**config.mk**
```make
export PLATFORM = ihp-sg13g2
export DESIGN_NAME = t64_seq
export DESIGN_NICKNAME = d
export VERILOG_FILES = /design/src/rtl/t64_pkg.sv /design/src/rtl/t64_seq.sv
export SDC_FILE = /design/constraint.sdc
export NUM_CORES = 1
export LEC_CHECK = 0
export BUFFER_PORTS_ARGS = -buffer_cell sg13g2_buf_2
export CORE_AREA = 18 18 81 84
export DETAILED_ROUTE_END_ITERATION = 10
export DIE_AREA = 0 0 99 102
export SETUP_SLACK_MARGIN = 0.3
export SYNTH_ARGS = -nofsm -noshare
export SYNTH_HDL_FRONTEND = slang
export SYNTH_SLANG_ARGS = --single-unit
```
**constraint.sdc**
```tcl
create_clock -name c -period 1.2 [get_ports c]
set_input_delay 0.12 -clock c [delete_from_list [all_inputs] [get_ports c]]
set_output_delay 0.12 -clock c [all_outputs]
set_load 0.02 [all_outputs]
```
**src/rtl/t64_pkg.sv**
```systemverilog
`default_nettype none
// ============================================================================
// Module  : t64_pkg
// Purpose : Shared definitions for the t64 bit-serial counter sequencer:
//           the sequencer state encoding and the default bit-address width.
// Ports   : none (package)
// Revision: 1.0 - initial release
// ============================================================================
package t64_pkg;

    // Default bit-address width of the attached memory (depth = 2**6 = 64 bits).
    localparam int c_ADDR_W_DEFAULT = 6;

    // Sequencer states; the explicit 2-bit encoding is fixed here so that all
    // users of the package agree on it.
    typedef enum logic [1:0] {
        ST_IDLE = 2'd0,
        ST_INC  = 2'd1,
        ST_DEC  = 2'd2,
        ST_CLR  = 2'd3
    } t64_state_e;

endpackage : t64_pkg
`default_nettype wire

```
**src/rtl/t64_seq.sv**
```systemverilog
`default_nettype none
// ============================================================================
// Module  : t64_seq
// Purpose : Bit-serial sequencer that increments, decrements or clears a
//           2**ADDR_W-bit binary value held in an external single-bit-wide
//           memory (the t64 memory, instantiated as a sibling).
//           INC/DEC walk from the LSB upward and stop as soon as the carry /
//           borrow is absorbed; CLR walks every bit.
// Ports   :
//   c     in   clock, all state updates on the rising edge
//   r     in   synchronous active-high reset of this sequencer only
//   inc   in   request: value + 1
//   dec   in   request: value - 1
//   clr   in   request: write 0 to every memory bit
//   busy  out  high while an operation is in progress
//   done  out  registered one-cycle pulse after the final write edge
//   ovf   out  registered pulse with done on carry-out / borrow-past-MSB
//   m_s   out  [ADDR_W] bit select to the memory (bit 0 = LSB)
//   m_ce  out  memory write enable
//   m_r   out  memory per-bit clear (writes 0 at m_s)
//   m_d   out  memory write data
//   m_q   in   memory read data, combinational from m_s
// Revision: 1.0 - initial release
// ============================================================================
module t64_seq
    import t64_pkg::*;
#(
    parameter int ADDR_W = c_ADDR_W_DEFAULT
) (
    input  logic              c,
    input  logic              r,
    input  logic              inc,
    input  logic              dec,
    input  logic              clr,
    output logic              busy,
    output logic              done,
    output logic              ovf,
    output logic [ADDR_W-1:0] m_s,
    output logic              m_ce,
    output logic              m_r,
    output logic              m_d,
    input  logic              m_q
);

    localparam logic [ADDR_W-1:0] c_IDX_MAX  = '1;
    localparam logic [ADDR_W-1:0] c_IDX_ZERO = '0;
    localparam logic [ADDR_W-1:0] c_IDX_ONE  = {{(ADDR_W-1){1'b0}}, 1'b1};

    t64_state_e        r_state;
    t64_state_e        w_state_nxt;
    logic [ADDR_W-1:0] r_idx;
    logic [ADDR_W-1:0] w_idx_nxt;
    logic              r_done;
    logic              w_done_nxt;
    logic              r_ovf;
    logic              w_ovf_nxt;
    logic              w_ce;
    logic              w_clr;
    logic              w_d;
    logic              w_idx_last;

    assign w_idx_last = (r_idx == c_IDX_MAX);

    // ------------------------------------------------------------------
    // State, index and completion-flag registers
    // ------------------------------------------------------------------
    always_ff @(posedge c) begin
        if (r) begin
            r_state <= ST_IDLE;
            r_idx   <= c_IDX_ZERO;
            r_done  <= 1'b0;
            r_ovf   <= 1'b0;
        end else begin
            r_state <= w_state_nxt;
            r_idx   <= w_idx_nxt;
            r_done  <= w_done_nxt;
            r_ovf   <= w_ovf_nxt;
        end
    end

    // ------------------------------------------------------------------
    // Next-state and memory-control decode
    // ------------------------------------------------------------------
    always_comb begin
        w_state_nxt = r_state;
        w_idx_nxt   = r_idx;
        w_done_nxt  = 1'b0;
        w_ovf_nxt   = 1'b0;
        w_ce        = 1'b0;
        w_clr       = 1'b0;
        w_d         = 1'b0;

        unique case (r_state)
            ST_IDLE: begin
                // Requests are only looked at here, so anything raised while
                // busy is simply dropped. clr wins over inc, inc over dec.
                w_idx_nxt = c_IDX_ZERO;
                if (clr) begin
                    w_state_nxt = ST_CLR;
                end else if (inc) begin
                    w_state_nxt = ST_INC;
                end else if (dec) begin
                    w_state_nxt = ST_DEC;
                end
            end

            ST_INC: begin
                // Adding one flips the selected bit; a 0 bit absorbs the carry.
                w_ce = 1'b1;
                w_d  = ~m_q;
                if (!m_q) begin
                    w_state_nxt = ST_IDLE;
                    w_done_nxt  = 1'b1;
                end else if (w_idx_last) begin
                    w_state_nxt = ST_IDLE;
                    w_done_nxt  = 1'b1;
                    w_ovf_nxt   = 1'b1;
                end else begin
                    w_idx_nxt = r_idx + c_IDX_ONE;
                end
            end

            ST_DEC: begin
                // Subtracting one flips the selected bit; a 1 bit absorbs the borrow.
                w_ce = 1'b1;
                w_d  = ~m_q;
                if (m_q) begin
                    w_state_nxt = ST_IDLE;
                    w_done_nxt  = 1'b1;
                end else if (w_idx_last) begin
                    w_state_nxt = ST_IDLE;
                    w_done_nxt  = 1'b1;
                    w_ovf_nxt   = 1'b1;
                end else begin
                    w_idx_nxt = r_idx + c_IDX_ONE;
                end
            end

            ST_CLR: begin
                w_clr = 1'b1;
                if (w_idx_last) begin
                    w_state_nxt = ST_IDLE;
                    w_done_nxt  = 1'b1;
                end else begin
                    w_idx_nxt = r_idx + c_IDX_ONE;
                end
            end

            default: begin
                w_state_nxt = ST_IDLE;
            end
        endcase
    end

    // Writes are suppressed on any edge where reset is high, so an aborted
    // operation never disturbs the bit it was pointing at.
    assign m_ce = w_ce  & ~r;
    assign m_r  = w_clr & ~r;
    assign m_d  = w_d;
    assign m_s  = r_idx;
    assign busy = (r_state != ST_IDLE);
    assign done = r_done;
    assign ovf  = r_ovf;

endmodule : t64_seq
`default_nettype wire
```
==> Word level (Yosys, flattened, before mapping) <==
Index checks and enable logic that the tools add are counted.
{ "word_totals": {"elab_cells": 41, "regBits": 10} }
{ "op_classes": {"n_eq_ne": 7, "muxes": 21, "n_bitwise": 4, "reduce_logical": 4, "addsub": 1} }
{ "op_table": {"columns": ["cell", "n"], "rows": [
  ["one-hot mux 6 bit (4 select lines)", 1],
  ["2-to-1 mux 6 bit", 3],
  ["2-to-1 mux 2 bit", 6],
  ["2-to-1 mux 1 bit", 8],
  ["one-hot mux 2 bit (4 select lines)", 1],
  ["adder 6 x 1 -> 6 bit, second input constant", 1],
  ["== test 6 bit, second input constant", 1],
  ["== test 2 bit, second input constant", 2],
  ["!= test 2 bit, second input constant", 2],
  ["!= test 4 bit, second input constant", 1],
  ["one-hot mux 1 bit (3 select lines)", 1],
  ["bitwise AND 1 bit", 2],
  ["== test 2 x 1 -> 1 bit, second input constant", 1],
  ["logical NOT 2 bit", 1],
  ["inverter 1 bit", 2],
  ["one-hot mux 1 bit (2 select lines)", 1],
  ["AND reduction 2 bit", 1],
  ["nonzero test 2 bit", 1],
  ["OR reduction 2 bit", 1]
]} }

==> Logic depth before layout (Yosys ltp) <==
Gate-level depths: netlist (run 1).
{ "depth": {"depth_word": 4, "ltp_mapped": 5, "mapped_depth_nobuf": 4} }

==> Worst setup path after synthesis (run 1) <==
Ideal clock, no wire load.
{ "synth_path": {"kind": "register to register", "start": "register r_idx[0], in the netlist m_s[0]", "end": "register r_idx[1], in the netlist m_s[1]", "stages_incl_launch_ff": 5, "t_arrival_ps": 759, "path_slack_ps": 319, "period_less_slack_ps": 881, "path_buffers": 1, "required_ps": 1078, "path_cell_list": "dfrbpq_1 > and3_1 > buf_8 > a221oi_1 > mux2_1"} }
{ "synth_via": {"elab_chain_len": 4, "elab_cells_between_ends": 6, "classes_between": "add/sub: 1; eq/ne: 1; mux: 4"} }
{ "synth_lines": {"columns": ["item", "line_no", "source"], "rows": [
  ["start: declaration", "t64_seq.sv:51", "logic [ADDR_W-1:0] r_idx;"],
  ["start signal: assignment", "t64_seq.sv:70", "r_idx <= c_IDX_ZERO;"],
  ["start signal: assignment", "t64_seq.sv:75", "r_idx <= w_idx_nxt;"],
  ["adder 6 x 1 -> 6 bit or == test 6 bit (tied branches)", null, null],
  ["2-to-1 mux 6 bit (*)", "t64_seq.sv:114, t64_seq.sv:130, t64_seq.sv:141", null],
  ["2-to-1 mux 6 bit (on tied branches)", "t64_seq.sv:127, t64_seq.sv:111", null],
  ["one-hot mux 6 bit (4 select lines) (*)", "t64_seq.sv:93", "unique case (r_state)"]
]} }
Every way passes the cells marked *; elsewhere a longest branch is shown, timed or not. The select of a mux whose other input is x is not followed.
A chain may end at the register's enable or synchronous reset.

==> Worst setup path after layout (run 1) <==
{ "layout_path": {"start": "register r_idx[2], in the netlist m_s[2]", "end": "register r_idx[4], in the netlist m_s[4]"} }
Same word-level chain as after synthesis.

==> flow_summary.yaml, run 1 <==
timing:
  layout_setup_ws_ns: 0.343
  fin_tns_setup_ns: 0
  skew_ns: 0.00111
  fmax_mhz: 1170
  hold_viol: 0
  fanout_violations: 0
  relSlewSlack_pct: 93.9
  worst_pin_slew_ns: 0.153
  slew_viol_final: 0
  setup_viol: 0
  finalCriticalPeriod_ns: 0.857
  fin_crit_sh_pct: 71.5
  rsz0062_at_grt: "true"
min_path:
  whs_path_depth: 3
  hold_end: "r_state[0]"
  hp-start: "clr"
  hold_path.class: "input port to flip-flop"
yosys:
  synth_warnings: 1
  synth_compound_area_share_pct: 12.5
  syn_area_per_cell_um2: 15.7
  yosysUniqueCellTypes: 26
  synth_simple_gate_area_share_pct: 27.0
  synthCells: 75
  ys_ff_latch: 10
  synth_comb_area_leader: "simple AND/OR/NAND/NOR gates"
  synth_seq_area_share_pct: 41.6
  syn_area_um2: 1180
  muxShareOfSynthArea_pct: 7.70
  synthXorXnorAreaFrac_pct: 1.23
global_routing:
  metal3_usage_pct: 5.17
  antenna_found_initial: 0
  grt_pass1_vias: 573
  use_metal2_pct: 7.66
  grtUsagemetal4_pct: 0
  grt_use_total_pct: 3.15
  grt_pass1_wl_mm: 3.47
  grt_max_degree: 9
  busiest_layer: "Metal2"
  grt-ovfl-total: 0
die:
  taps: 0
  num_rows: 17
  fp.dieH_um: 102
  io_pins: 18
  fp.dieW_um: 99
  core_um2: 4010
  die-area_um2: 10100
  start_util_pct: 29.4
final_layout:
  fillerInstances: 278
  diodes: 0
  drive_gt1_share_pct: 33.3
  nNetsFinal: 113
  stdcell_area_um2: 1420
  multi_input_area_um2: 573
  instances_no_fill: 105
  seqCellArea_um2: 503
  area_growth_syn_to_layout_pct: 20.6
critical_path:
  crit_type: "flip-flop to flip-flop"
  end_kind: "flip-flop"
  reg2reg_from: "m_s[2]"
  cp.required_ns: 1.25
  reg2reg_depth: 4
  r2r_slack_ns: 0.34
  timing.rr.end: "m_s[4]"
  cp_max_fo: 8
  crit_start: "m_s[2]"
  crit_path_start_kind: "flip-flop"
  cp_data_arrival_time_ns: 0.91
pwr:
  leakage_nw: 165
  pwr_density_cell_nw_per_um2: 524
  vdd_drop_max_uv: 2580
place:
  dpl-instance-area_um2: 1350
  gp_congestion: 0.489
  placedCellCount: 100
  pre_cts_ws_ns: 0.251
  dp_hpwl_mm: 1.66
  port_buffers: 17
route:
  wl_mm: 2.14
  wl_per_cell_um: 20.4
  ant_nets: 0
  vias_per_cell: 5.46
  drtPass1Iterations: 4
  detail_route.drc_violations: 0
  detail_route.iter0.violations: 49
  vias: 573
clock_network:
  cts_buffers: 3
  cts-root-buf: "buf_2"
  cts_sinks: 10
  hold_buffers: 0
  cts_tree: "built"
  clkTransAtPathRegs_ns: 0.06
  h-tree-depth: 1
  clockBufferDepth: 2
  clk_latency_ns: 0.16
run:
  maxCapViolCount: 0
status:
  status: "completed"
layout make-up:
class	instances	share of cell area, %
inverters	8	3.19
multi-input cells	52	40.4
flip-flops and latches	10	35.4
clock buffers	3	1.92
repair buffers	22	14.0
tie cells	10	5.11
cell usage after synthesis:
master,n,area share [%]
dfrbpq_1,10,42
nor3_1,8,6.2
inv_1,7,3.2
nor2_1,6,3.7
mux2_1,5,7.7
nand2_1,4,2.5
o21ai_1,4,3.1
a21o_1,3,3.2
a221oi_1,3,3.7
and3_1,3,3.2
a21oi_1,2,1.5
buf_2,2,1.5
buf_8,2,4.0
nand3_1,2,1.5
nand3b_1,2,2.2
nand4_1,2,1.8
a22oi_1,1,0.92
and4_2,1,1.4
inv_2,1,0.62
nand2b_1,1,0.77
nand2b_2,1,1.2
nor2_2,1,0.92
nor2b_1,1,0.77
or2_1,1,0.77
tiehi,1,0.62
xnor2_1,1,1.2
worst max-delay path, stage by stage, from the launching register on:
cell	delay (ns)
dfrbpq_2	0.22
and3_1	0.15
buf_4	0.13
and4_2	0.19
o21ai_1	0.06
layer usage:
layer   part of all wire (%)  up-vias  routed length [µm]
Metal1                     -      320                   -
Metal2                    54      249                1160
Metal3                    45        4                 968
Metal4                  0.42        0                   9
Metal5                     0        -                   0
per-stage QoR:
stage / total power, W / utilization (%) / hold slack, ns
after CTS: 0.000742 / 34.7 / 0.186
after floorplan: 0.000588 / - / 0.276
after detailed placement: 0.000621 / 33.8 / 0.347
after global placement: 0.000618 / 33.8 / 0.335
after global routing: 0.000783 / 35.4 / 0.206
final: 0.000744 / 35.4 / 0.200
cell families (layout without fill, tap and decap cells):
group	after synthesis	after routing
AND/OR/NAND/NOR	33	33
multiplexers	5	5
flip-flops	10	10
buffers and inverters	12	33
XOR/XNOR	1	1
AO/OA/AOI/OAI	13	13
other	1	10
state kept, by name, summed over array words and instances (netlist names):
register / cells
m_s: 6
r_state: 2
done: 1
ovf: 1
timing repair:
item / 4_1_cts / 5_1_grt
setup buffers: 1 / 1
endpoints found under the setup margin: 8 / 12
gates resized for setup: 2 / 9
pin swaps: 1 / 0
how the worst max path moves through the flow:
stage,endpoint,cells after the start,slack (ns)
6_report,m_s[4],4,0.34
5_1_grt,m_s[2],3,0.29
4_1_cts,m_s[4],4,0.29
3_5_place_dp,m_s[4],4,0.25
3_3_place_gp,m_s[4],4,0.31
2_1_floorplan,m_s[1],4,0.32
layout by cell type, fill, tap and decap left out, types with 4 or more instances in the layout:
| cell type | instances |
|---|---|
| tiehi | 10 |
| o21ai_1 | 4 |
| dfrbpq_2 | 7 |
| buf_2 | 21 |
| nor2_1 | 6 |
| inv_1 | 7 |
| nor3_1 | 8 |
| mux2_1 | 5 |
where the power goes:
part           switching (W)  total (W)  internal, W
Clock              0.0000701   0.000120    0.0000498
Sequential         0.0000154   0.000489     0.000474
Combinational      0.0000780   0.000135    0.0000571
Total               0.000163   0.000744     0.000581
(Power assumes the default switching activity.)
==> run 2, diff against run 1 <==
- clock period: 1.2 -> 0.8 ns (I/O delays scaled with it)
==> flow_summary.yaml, run 2 (synthesis results as in run 1) <==
die:
  fp.dieH_um: 102
  io_pins: 18
  taps: 0
  die-area_um2: 10100
  core_um2: 4010
  num_rows: 17
  fp.dieW_um: 99
  start_util_pct: 29.4
route:
  route.metal3.wl_mm: 1.07
  wl_per_cell_um: 23.9
  vias_per_cell: 5.69
  highest_layer: "Metal4"
  vias: 705
  detail_route.iter0.violations: 82
  metal2_length_mm: 1.74
  ant_nets: 0
  wl_mm: 2.96
  detail_route.drc_violations: 0
  drtPass1Iterations: 4
  dr_wl_metal4_um: 152
pwr:
  vdd_drop_max_uv: 4970
  leakage_nw: 147
  pwr_density_cell_nw_per_um2: 634
  total_power_w: 0.00127
timing:
  slew_viol_final: 0
  holdWs_ns: 0.0847
  hold_viol: 0
  finalCriticalPeriod_ns: 0.855
  setup_viol: 7
  worst_pin_slew_ns: 0.187
  fanout_violations: 0
  fmax_mhz: 1170
  fin_crit_sh_pct: 107
  relSlewSlack_pct: 92.6
  layout_setup_ws_ns: -0.0550
  fin_tns_setup_ns: -0.290
  rsz0062_at_grt: "true"
  skew_ns: 0.000404
global_routing:
  grt-ovfl-total: 0
  antenna_found_initial: 0
  grt_pass1_vias: 664
  grt_max_degree: 9
  grt_use_total_pct: 4.10
  grt_pass1_wl_mm: 4.48
critical_path:
  cp_max_fo: 5
  r2r_slack_ns: -0.05
  crit_type: "flip-flop to flip-flop"
  reg2reg_depth: 4
  timing.rr.end: "m_s[4]"
  crit_buf_inv: 1
  path_delay_family: "flip-flops"
  cp_data_arrival_time_ns: 0.90
  crit_path_start_kind: "flip-flop"
  critPathSlowestCell: "dfrbpq_2"
  reg2reg_from: "r_state[0]"
  cp.required_ns: 0.85
  end_kind: "flip-flop"
  crit_chain: "buf_1 > mux2_2 > and4_2 > o21ai_1"
  cp_slowest_stage_delay_ns: 0.22
final_layout:
  drive_gt1_share_pct: 49.2
  largest_reg_flops: 6
  final_cell_mix: "17 x buf_2, 13 x buf_8, 10 x dfrbpq_2, 10 x tiehi, 9 x buf_1"
  seqCellArea_um2: 508
  multi_input_area_um2: 619
  diodes: 0
  final_common_cell: "buf_2"
  post-route-util_pct: 50.0
  area_growth_syn_to_layout_pct: 70.1
  nNetsFinal: 131
  fillerInstances: 231
clock_network:
  clk_latency_ns: 0.16
  clkTransAtPathRegs_ns: 0.06
  cts_buffers: 3
  clockBufferDepth: 2
  h-tree-depth: 1
  hold_buffers: 0
  cts_sinks: 10
  cts_tree: "built"
  cts-root-buf: "buf_2"
status:
  violations: "setup timing"
  status: "finished, violations left"
min_path:
  hold_end: "r_state[0]"
  whs_path_depth: 2
  hold_path.class: "input port to flip-flop"
  hp-start: "r"
run:
  maxCapViolCount: 0
place:
  gp_congestion: 0.490
  port_buffers: 17
  dp_hpwl_mm: 1.93
[run 2: changes by cell type in the layout (fill, tap and decap cells not counted), sizes merged]
cell  before  now
buf       25   44
[run 2: stage by stage]
step	instance area (µm²)	std cells	setup slack (ns)
floorplan	1270	84	-0.0422
global placement	1470	112	-0.00842
detailed placement	1470	112	-0.0135
CTS	1930	122	-0.0517
global route	2000	124	-0.108
finish	2000	124	-0.0550
[run 2: how the worst max path moves through the flow]
stage / to / cells past startpoint / start
2_1_floorplan: m_s[1] / 4 / m_s[0]
3_3_place_gp: m_s[2] / 3 / r_state[0]
3_5_place_dp: m_s[2] / 3 / r_state[0]
4_1_cts: m_ce / 4 / r_state[0]
5_1_grt: m_s[4] / 4 / m_s[0]
6_report: m_s[4] / 4 / r_state[0]
[run 2: area by class of cell]
class,count,area share (%)
clock buffers,4,1.72
inverters,8,2.54
multi-input cells,52,30.9
flip-flops and latches,10,25.4
tie cells,10,3.62
repair buffers,40,35.9
[run 2: worst reg2reg max path: stages, from the launching register on]
cell and delay [ns]:
dfrbpq_2 0.22, buf_1 0.10, mux2_2 0.14, and4_2 0.20, o21ai_1 0.08
[run 2: what timing repair did]
action	CTS	global route
endpoints found under the setup margin	22	22
gates resized for setup	45	6
setup buffers	6	2
pin swaps	9	3
[run 2: routing by layer]
metal	vias up	global-route usage, %
Metal1	357	-
Metal2	313	11.8
Metal3	35	5.24
Metal4	0	0
Metal5	-	0
[run 2: where the power goes]
| part | switching, W | internal (W) |
|---|---|---|
| Sequential | 0.0000147 | 0.000712 |
| Combinational | 0.000172 | 0.000173 |
| Clock | 0.000110 | 0.0000887 |
| Total | 0.000297 | 0.000974 |
==> run 3, diff against run 2 <==
- MAX_ROUTING_LAYER: default -> Metal4
==> flow_summary.yaml, run 3 (synthesis results as in run 1) <==
route:
  drtPass1Iterations: 4
  wl_mm: 2.98
  vias: 708
  vias_per_cell: 5.71
  detail_route.iter0.violations: 70
  wl_per_cell_um: 24.0
  detail_route.drc_violations: 0
  ant_nets: 0
place:
  gp_congestion: 0.606
  pre_cts_ws_ns: -0.0135
  port_buffers: 17
  dp_hpwl_mm: 1.93
clock_network:
  cts-root-buf: "buf_2"
  cts_buffers: 3
  hold_buffers: 0
  cts_sinks: 10
  clockBufferDepth: 2
  clk_latency_ns: 0.16
  h-tree-depth: 1
  clkTransAtPathRegs_ns: 0.06
  cts_tree: "built"
final_layout:
  diodes: 0
  drive_gt1_share_pct: 49.2
  final_common_cell: "buf_2"
  nNetsFinal: 131
  area_growth_syn_to_layout_pct: 70.1
  fillerInstances: 231
  largest_reg_flops: 6
  final_cell_mix: "17 x buf_2, 13 x buf_8, 10 x dfrbpq_2, 10 x tiehi, 9 x buf_1"
timing:
  slew_viol_final: 0
  fanout_violations: 0
  hold_viol: 0
  skew_ns: 0.000161
  relSlewSlack_pct: 92.7
  fin_tns_setup_ns: -0.270
  setup_viol: 7
  layout_setup_ws_ns: -0.0635
  rsz0062_at_grt: "true"
  worst_pin_slew_ns: 0.184
  fin_crit_sh_pct: 108
  fmax_mhz: 1160
  finalCriticalPeriod_ns: 0.863
  holdWs_ns: 0.0871
status:
  status: "finished, violations left"
  violations: "setup timing"
die:
  fp.dieW_um: 99
  die-area_um2: 10100
  num_rows: 17
  core_um2: 4010
  fp.dieH_um: 102
  io_pins: 18
  start_util_pct: 29.4
  taps: 0
global_routing:
  grt-ovfl-total: 0
  grt_pass1_vias: 665
  grt_use_total_pct: 5.69
  grt_pass1_wl_mm: 4.50
  grt_max_degree: 9
  antenna_found_initial: 0
min_path:
  hold_path.class: "input port to flip-flop"
pwr:
  vdd_drop_max_uv: 4940
  leakage_nw: 147
  pwr_density_cell_nw_per_um2: 631
critical_path:
  cp.required_ns: 0.82
  crit_chain: "and3_2 > buf_8 > nand4_1 > o21ai_1"
  cp_max_fo: 6
  critPathSlowestCell: "dfrbpq_2"
  cp_data_arrival_time_ns: 0.89
  cp_slowest_stage_delay_ns: 0.21
  crit_path_start_kind: "flip-flop"
  crit_type: "flip-flop to flip-flop"
  end_kind: "flip-flop"
run:
  maxCapViolCount: 0
-- run 3: cell counts in the layout (fill, tap and decap cells not counted) --
No cell type changed its count.
-- run 3: cell type report --
cell class                 count  area, µm²  area share, %
clock buffer                   4       34.5           1.72
multi-input combinational     52        619           30.9
sequential                    10        508           25.4
inverter                       8       50.8           2.54
timing repair buffer          40        719           35.9
tie                           10       72.6           3.62
-- run 3: critical path: cells and delay by family, from the launching register on --
kind	cells	cell delay (ns)
buffers and inverters	1	0.09
AOI/OAI and AO/OA	1	0.09
DFF	1	0.21
and+or+nand+nor	2	0.34
-- run 3: final timing paths --
kind	start	endpoint	slack, ns	depth (start not counted)
setup / recovery	m_s[2]	m_s[4]	-0.06	4
hold / removal	r	r_state[0]	0.09	2
setup reg to reg	m_s[2]	m_s[4]	-0.06	4
hold reg to reg	m_s[5]	m_s[5]	0.41	3
-- run 3: report_power, final --
part           internal (W)  switching [W]
registers          0.000712      0.0000147
logic              0.000173       0.000172
clock network     0.0000886       0.000104
-- run 3: metal layers --
metal | up-vias | part of all wire (%) | global-route usage, % | wire length, µm
Metal1 | 357 | - | - | -
Metal2 | 312 | 57 | 11.9 | 1690
Metal3 | 39 | 35 | 5.24 | 1050
Metal4 | 0 | 7.9 | 0 | 235
Metal5 | - | 0 | - | 0
-- run 3: timing repair --
action / 4_1_cts / 5_1_grt
gates resized for setup: 45 / 6
pin swaps: 9 / 3
gates cloned: 0 / 0
setup endpoints to repair: 22 / 22
setup buffers: 6 / 2
-- run 3: metrics by stage --
stage	util (%)	instances	cell area, µm²	power (W)
after detailed placement	36.7	112	1470	0.000958
after CTS	48.2	122	1930	0.00125
final	50.0	124	2000	0.00126
after global placement	36.7	112	1470	0.000954
after global routing	50.0	124	2000	0.00132
after floorplan	-	84	1270	0.000895
